[src/rtl/riscv_dbg_pkg.sv]
// Shared run-control types for the RV32I debug/run sequencer.
package riscv_dbg_pkg;

    typedef enum logic [1:0] {
        RUN    = 2'd0,
        HALTED = 2'd1,
        STEP   = 2'd2
    } run_state_e;

    typedef enum logic [2:0] {
        CAUSE_NONE   = 3'd0,
        CAUSE_REQ    = 3'd1,
        CAUSE_BP     = 3'd2,
        CAUSE_EBREAK = 3'd3,
        CAUSE_STEP   = 3'd4
    } halt_cause_e;

    localparam logic [31:0] EBREAK_INSN = 32'h0010_0073;

endpackage

[src/rtl/bp_match.sv]
// Address breakpoint slots: registered write port, combinational any-match vs PC.
module bp_match
    import riscv_dbg_pkg::*;
#(
    parameter int unsigned XLEN   = 32,
    parameter int unsigned NUM_BP = 2,
    parameter int unsigned IDXW   = (NUM_BP > 1) ? $clog2(NUM_BP) : 1
) (
    input  logic            i_clk,
    input  logic            i_rst_n,
    input  logic            i_wr_en,
    input  logic [IDXW-1:0] i_wr_idx,
    input  logic [XLEN-1:0] i_wr_addr,
    input  logic            i_wr_valid,
    input  logic [XLEN-1:0] i_pc,
    output logic            o_match
);

    logic [XLEN-1:0] r_addr  [NUM_BP];
    logic            r_valid [NUM_BP];

    // Slot writes; an index with no matching slot simply writes nothing.
    always_ff @(posedge i_clk or negedge i_rst_n) begin
        if (!i_rst_n) begin
            for (int unsigned i = 0; i < NUM_BP; i++) begin
                r_addr[i]  <= '0;
                r_valid[i] <= 1'b0;
            end
        end else if (i_wr_en) begin
            for (int unsigned i = 0; i < NUM_BP; i++) begin
                if (i_wr_idx == IDXW'(i)) begin
                    r_addr[i]  <= i_wr_addr;
                    r_valid[i] <= i_wr_valid;
                end
            end
        end
    end

    // Any enabled slot whose address equals the current PC.
    always_comb begin
        o_match = 1'b0;
        for (int unsigned i = 0; i < NUM_BP; i++) begin
            if (r_valid[i] && (r_addr[i] == i_pc)) begin
                o_match = 1'b1;
            end
        end
    end

endmodule

[src/rtl/core_run_ctrl.sv]
// Run-control sequencer for the single-cycle RV32I core: halt/resume/step,
// breakpoints, EBREAK halting and cycle/instret counters.
module core_run_ctrl
    import riscv_dbg_pkg::*;
#(
    parameter int unsigned XLEN         = 32,
    parameter int unsigned NUM_BP       = 2,
    parameter bit          START_HALTED = 1'b0,
    parameter int unsigned IDXW         = (NUM_BP > 1) ? $clog2(NUM_BP) : 1
) (
    input  logic            i_clk,
    input  logic            i_rst_n,
    input  logic [XLEN-1:0] i_pc,
    input  logic [31:0]     i_instr,
    input  logic            i_halt_req,
    input  logic            i_resume_req,
    input  logic            i_step_req,
    input  logic            i_bp_wr_en,
    input  logic [IDXW-1:0] i_bp_wr_idx,
    input  logic [XLEN-1:0] i_bp_wr_addr,
    input  logic            i_bp_wr_valid,
    output logic            o_core_en,
    output logic            o_halted,
    output logic [2:0]      o_halt_cause,
    output logic [XLEN-1:0] o_cycle_cnt,
    output logic [XLEN-1:0] o_instret_cnt
);

    localparam run_state_e RESET_STATE = START_HALTED ? HALTED : RUN;

    run_state_e      r_state;
    run_state_e      w_state_nxt;
    halt_cause_e     r_cause;
    halt_cause_e     w_cause_nxt;
    logic            r_mask;
    logic            w_mask_nxt;
    logic            r_halted;
    logic            w_core_en;
    logic            w_bp_hit;
    logic            w_hit;
    logic [XLEN-1:0] r_cycle;
    logic [XLEN-1:0] r_instret;

    bp_match #(
        .XLEN   (XLEN),
        .NUM_BP (NUM_BP),
        .IDXW   (IDXW)
    ) u_bp_match (
        .i_clk      (i_clk),
        .i_rst_n    (i_rst_n),
        .i_wr_en    (i_bp_wr_en),
        .i_wr_idx   (i_bp_wr_idx),
        .i_wr_addr  (i_bp_wr_addr),
        .i_wr_valid (i_bp_wr_valid),
        .i_pc       (i_pc),
        .o_match    (w_bp_hit)
    );

    // The mask suppresses the hit for the first RUN cycle after a resume so
    // the instruction that caused the halt executes once.
    assign w_hit = !r_mask && (w_bp_hit || (i_instr == EBREAK_INSN));

    // State, cause, mask and halted flag registers.
    always_ff @(posedge i_clk or negedge i_rst_n) begin
        if (!i_rst_n) begin
            r_state  <= RESET_STATE;
            r_cause  <= CAUSE_NONE;
            r_mask   <= 1'b0;
            r_halted <= START_HALTED;
        end else begin
            r_state  <= w_state_nxt;
            r_cause  <= w_cause_nxt;
            r_mask   <= w_mask_nxt;
            r_halted <= (w_state_nxt == HALTED);
        end
    end

    // Next-state, halt cause and core enable decode.
    always_comb begin
        w_state_nxt = r_state;
        w_cause_nxt = r_cause;
        w_mask_nxt  = r_mask;
        w_core_en   = 1'b0;
        unique case (r_state)
            RUN: begin
                w_mask_nxt = 1'b0;
                if (w_hit) begin
                    w_state_nxt = HALTED;
                    w_cause_nxt = w_bp_hit ? CAUSE_BP : CAUSE_EBREAK;
                end else begin
                    w_core_en = 1'b1;
                    if (i_halt_req) begin
                        w_state_nxt = HALTED;
                        w_cause_nxt = CAUSE_REQ;
                    end
                end
            end
            HALTED: begin
                if (i_resume_req && !i_halt_req) begin
                    w_state_nxt = RUN;
                    w_mask_nxt  = 1'b1;
                end else if (i_step_req) begin
                    w_state_nxt = STEP;
                end
            end
            STEP: begin
                w_core_en   = 1'b1;
                w_state_nxt = HALTED;
                w_cause_nxt = CAUSE_STEP;
            end
            default: begin
                w_state_nxt = HALTED;
            end
        endcase
    end

    // Free-running cycle counter and retired-instruction counter.
    always_ff @(posedge i_clk or negedge i_rst_n) begin
        if (!i_rst_n) begin
            r_cycle   <= '0;
            r_instret <= '0;
        end else begin
            r_cycle   <= r_cycle + XLEN'(1);
            r_instret <= r_instret + XLEN'(w_core_en);
        end
    end

    assign o_core_en     = w_core_en;
    assign o_halted      = r_halted;
    assign o_halt_cause  = r_cause;
    assign o_cycle_cnt   = r_cycle;
    assign o_instret_cnt = r_instret;

endmodule

[config.mk]
export PLATFORM = asap7
export DESIGN_NAME = core_run_ctrl
export DESIGN_NICKNAME = d
export VERILOG_FILES = /design/src/rtl/riscv_dbg_pkg.sv /design/src/rtl/bp_match.sv /design/src/rtl/core_run_ctrl.sv
export SDC_FILE = /design/constraint.sdc
export NUM_CORES = 1
export LEC_CHECK = 0
export BUFFER_PORTS_ARGS = -buffer_cell BUFx2_ASAP7_75t_R
export CORE_ASPECT_RATIO = 1.2
export CORE_MARGIN = 1.5
export CORE_UTILIZATION = 35
export CORNER = TC
export DETAILED_ROUTE_END_ITERATION = 8
export PLACE_DENSITY = 0.54
export SLEW_MARGIN = 20
export SYNTH_ARGS = -nofsm -noshare
export SYNTH_HDL_FRONTEND = slang
export SYNTH_SLANG_ARGS = --single-unit
export TNS_END_PERCENT = 10
[constraint.sdc]
# times in ps, capacitances in fF
create_clock -name i_clk -period 490 [get_ports i_clk]
set_input_delay 147 -clock i_clk [delete_from_list [all_inputs] [get_ports i_clk]]
set_output_delay 147 -clock i_clk [all_outputs]
set_load 1 [all_outputs]
* Word level (Yosys, flattened, before mapping)
Index checks and enable logic that the tools add are counted.
** Operators by class
- Multiplexer cells :: 15
- Bitwise operators :: 1
- Eq/ne operators :: 8
- $add $sub $neg :: 2
- Reductions and logical operators :: 14
** Operators with widths (number)
- $eq 32x32->1 :: 2
- $add 32x1->32 :: 1
- $add 32x1->32 const B :: 1
- $eq 32x21->1 const B :: 1
- $mux 2 :: 4
- $reduce_and 2->1 :: 4
- $mux 3 :: 2
- $pmux 3 s2 :: 1
- $mux 1 :: 5
- $eq 2x1->1 const B :: 2
- $logic_and 1x1->1 :: 4
- $pmux 1 s2 :: 2
- $pmux 2 s2 :: 1
- $reduce_bool 2->1 :: 2
- $ne 3x3->1 const B :: 1
- $eq 2x2->1 const B :: 1
- $logic_not 1->1 :: 2
- $logic_not 2->1 :: 1
- $ne 2x2->1 const B :: 1
- $logic_or 1x1->1 :: 1
- $not 1->1 :: 1
** Storage, ports and cells
- Input port bits :: 104
- Output and inout port bits :: 69
- Flip-flop bits (word level) :: 137
- Logic and storage cells :: 50

* Depth between registers and ports, before layout
- Depth after elaboration :: 9
- Depth in mapped cells :: 10
- Gate-level depth less buffers :: 8

* Modules after synthesis
A second synthesis with hierarchy kept.
** Second synthesis, totals
- Cell total of the unflattened synthesis :: 647
- Area total of the unflattened synthesis :: 101.462 um^2
** By module, submodules not included
- core_run_ctrl :: seq. area each 26.536 um^2, cells each 334, area an instance 51.190 um^2, times used 1
- bp_match :: seq. area each 25.019 um^2, cells each 313, area an instance 50.272 um^2, times used 1

* Worst setup path before layout
No wires, ideal clock.
- Path kind :: input to output
- From :: in i_pc[21]
- To :: out o_core_en
- Path buffers :: 0
- Required time :: 343.0 ps
- Slack :: -13.6 ps
- Stages on the path :: 6
- Arrival time :: 356.6 ps
- Path through :: XNOR2x2 OR4x1 OR5x1 OR4x1 AO31x2 AND2x2
** Between the ends
- Word-level cells in the longest chain between the ends :: 8
- Elaborated cells between the ends (all ways) :: 10
- Classes of those cells :: eq/ne (2); mux (4); reduce/logical (4)
** RTL lines
- start, declared :: line core_run_ctrl.sv:13 : input logic [XLEN-1:0] i_pc,
- $eq 32x32->1 :: line bp_match.sv:43 : if (r_valid[i] && (r_addr[i] == i_pc)) begin
- $logic_and 1x1->1 :: line bp_match.sv:43
- $mux 1 :: line bp_match.sv:43
- $mux 1 (*) :: line bp_match.sv:43
- $logic_or 1x1->1 (*) :: line core_run_ctrl.sv:61 : assign w_hit = !r_mask && (w_bp_hit || (i_instr == EBREAK_INSN));
- $logic_and 1x1->1 (*) :: line core_run_ctrl.sv:61
- $mux 1 (*) :: line core_run_ctrl.sv:87 : if (w_hit) begin
- $pmux 1 s2 (*) :: line core_run_ctrl.sv:84 : unique case (r_state)
- end, declared :: line core_run_ctrl.sv:22 : output logic o_core_en,
Mark *: on every way between the ends. The rest lies on a longest branch, timed or not.

* Worst setup path after layout
- From :: in i_pc[17]
- To :: out o_core_en
The elaborated chain is that of the path after synthesis.

==> impl_metrics.toml <==
[logic_synthesis]
avgSynthCellArea_um2 = 0.1515
synth_compound_area_share_pct = 10.68
synth-seq-cells = 136
yosys.area.top_type_share_pct = 46.95
synth-seq-area-share_pct = 46.95
synth_area_leaders = "DFFASRHQNx1 (47%), XNOR2x2 (8.9%), NOR2x1 (6.7%)"
synth_largest_area_cell = "DFFASRHQNx1"
synthAdderAreaFrac_pct = 0
ys_warn_count = 1
ys_types = 30
synth_comb_area_leader = "simple AND/OR/NAND/NOR gates"
synthCells = 725
syn_area_um2 = 109.8
yosys.area_share.simple_pct = 23.69
synth_xor_area_share_pct = 14.18

[timing]
hold_violations = 0
min_period_ps = 536.4
fmax_mhz = 1864
relSlewSlack_pct = 32.46
slew_violations = 0
fin_skew_ps = 6.170
fin_crit_sh_pct = 109.5
finalSetupViolations = 1
setup_slack_ps = -46.38
rsz0062_at_grt = "yes"
fin_setup_tns_ps = -46.38
tightest_slew_ps = 216.1

[routing]
drtIter0Drc = 143
num_vias = 8066
drtAntennaViolNets = 0
wl_m4_um = 205
wl_m2_um = 1063
dr.pass1.iters = 3
drc = 0
wl_per_cell_um = 2.149
wirelength_um = 2693
vias_per_cell = 6.437
route.m3.wl_um = 1269

[power]
irDropWorstVdd_uv = 2799
leakage_uw = 0.1083
power_density_nw_per_um2 = 6812

[floorplan]
dieArea_um2 = 429.4
core_area_um2 = 309.5
rows = 71
start_util_pct = 35.48
die_h_um = 22.40
fp.dieW_um = 19.17
ios = 173

[global_route]
grt_pass1_vias = 7526
grt_overflow_total = 0
gr-max-usage-layer = "M2"
grt_pass1_wl_um = 4054
grt_use_m4_pct = 2.617
grt_usage_pct = 7.526
m2_usage_pct = 16.61
use_m3_pct = 14.69
grt_max_degree = 67

[hold_path]
hp-class = "reg2reg"
holdPathStages = 1

[cts]
insertion_delay_ps = 85
root_buffer = "BUFx4"
cts.hold.buffers_added = 0
cts-buffers-inserted = 17
clkTransAtPathRegs_ps = 15
cts-htree-levels = 4
numClockSinks = 136
cts_tree = "built"
ctsLongestPathBuffers = 2

[final_layout]
layout_common_cells = "BUFx2 (166), DFFASRHQNx1 (136), TIEHIx1 (136)"
n_antenna_cell = 0
layout_commonest_cell = "BUFx2"
instances_no_fill = 1253
drive_gt1_share_pct = 38.34
fill_cells = 1724
nets = 1202
area_growth_pct = 30.14

[placed_design]
routabilityCongestion = 0.5700
dp_hpwl_um = 2158
place_inst = 1217
dp_slack_ps = -54.52
port_buffers = 172

[setup_path]
cp-end-kind = "primary output"
cp_max_fo = 2
path_class = "in2out"
rr_worst_depth = 8
critPathLaunchType = "primary input"
critPathRequiredTime_ps = 343
arrival_ps = 389

[run_status]
outcome = "finished with violations"
violations = "setup timing"

[job]
max_cap_viol_count = 0
==> what timing repair did <==
action | 4_1_cts | 5_1_grt
setup buffers | 3 | 1
gates cloned | 0 | 0
endpoints found under the setup margin | 1 | 1
gates resized for setup | 11 | 0
pin swaps | 11 | 2
==> per-layer routing <==
metal	up-vias	part of all wire, %
M2	4479	39
M3	408	47
M7	-	0
M5	0	5.8
M4	134	7.6
M1	3045	-
M6	0	0
==> synthesized netlist by cell type <==
cell and number:
AO31x2 1, OR2x2 13, NAND3x1 2, AOI21x1 2
AND2x2 28, OA22x2 5, NAND2x1 27, OR3x1 27
NOR2x1 84, OAI22x1 2, AND4x1 30, AOI22x1 6
DFFASRHQNx1 136, AND5x1 5, AND3x1 17, NOR3x1 5
OAI21x1 9, AO21x1 70, AO22x1 4, XNOR2x1 1
AO221x1 1, XOR2x2 35, BUFx2 18, INVx1 82
XNOR2x2 61, OR5x1 8, OR4x1 31, OA21x2 8
TIEHIx1 1, OA211x2 6
==> path summary, 6_finish.rpt <==
check	slack (ps)	endpoint	start
max reg2reg	31	o_cycle_cnt[30]	o_cycle_cnt[2]
min	58	o_halt_cause[1]	o_halt_cause[1]
max	-46	o_core_en	i_pc[17]
min in group asynchronous	74	o_halt_cause[1]	i_rst_n
max in group asynchronous	277	u_bp_match.r_addr[10]	i_rst_n
min reg2reg	58	o_halt_cause[1]	o_halt_cause[1]
==> registers in the layout, indices dropped and copies added (netlist names) <==
register            count
r_mask                  1
o_halt_cause            3
o_instret_cnt          32
r_state                 2
u_bp_match.r_valid      2
o_cycle_cnt            32
u_bp_match.r_addr      64
==> cells by family after synthesis <==
logic type | Yosys count
buffers and inverters | 100
AND/OR/NAND/NOR | 277
AO/OA/AOI/OAI | 114
flip-flops | 136
other | 1
XOR/XNOR | 97
==> per-stage QoR <==
stage / util (%) / hold WS [ps] / power (uW) / instance area, um^2
floorplan: - / 53.48 / 545.0 / 115.8
global placement: 44.23 / 58.15 / 636.0 / 136.9
detailed placement: 44.23 / 58.04 / 635.8 / 136.9
CTS: 46.14 / 57.88 / 979.5 / 142.8
global route: 46.17 / 58.99 / 1008 / 142.9
finish: 46.17 / 57.51 / 973.4 / 142.9
==> where the power goes <==
group          internal [uW]  switching (uW)  leakage, uW  total [uW]
clock network            199             140      0.00760         339
registers                307            46.0       0.0232         353
logic                    152             129       0.0774         281
==> area by class of cell <==
cell class              count  area [um^2]  share of cell area [%]
inverters                  82        3.587                   2.510
tie cells                 136        5.949                   4.163
clock inverters             8       0.6853                  0.4795
well taps                 142        4.141                   2.898
clock buffers              24        4.607                   3.224
flip-flops and latches    136        51.55                   36.08
repair buffers            237        19.01                   13.30
multi-input cells         488        53.36                   37.34
==> critical path, cell delays in order <==
cell and delay, ps:
BUFx2 16, AO22x1 27, OR5x1 46, OR5x1 46, OR4x1 45, AO31x2 25, AND2x4 19, BUFx6f 17
Power figures use the tool's default switching activity.
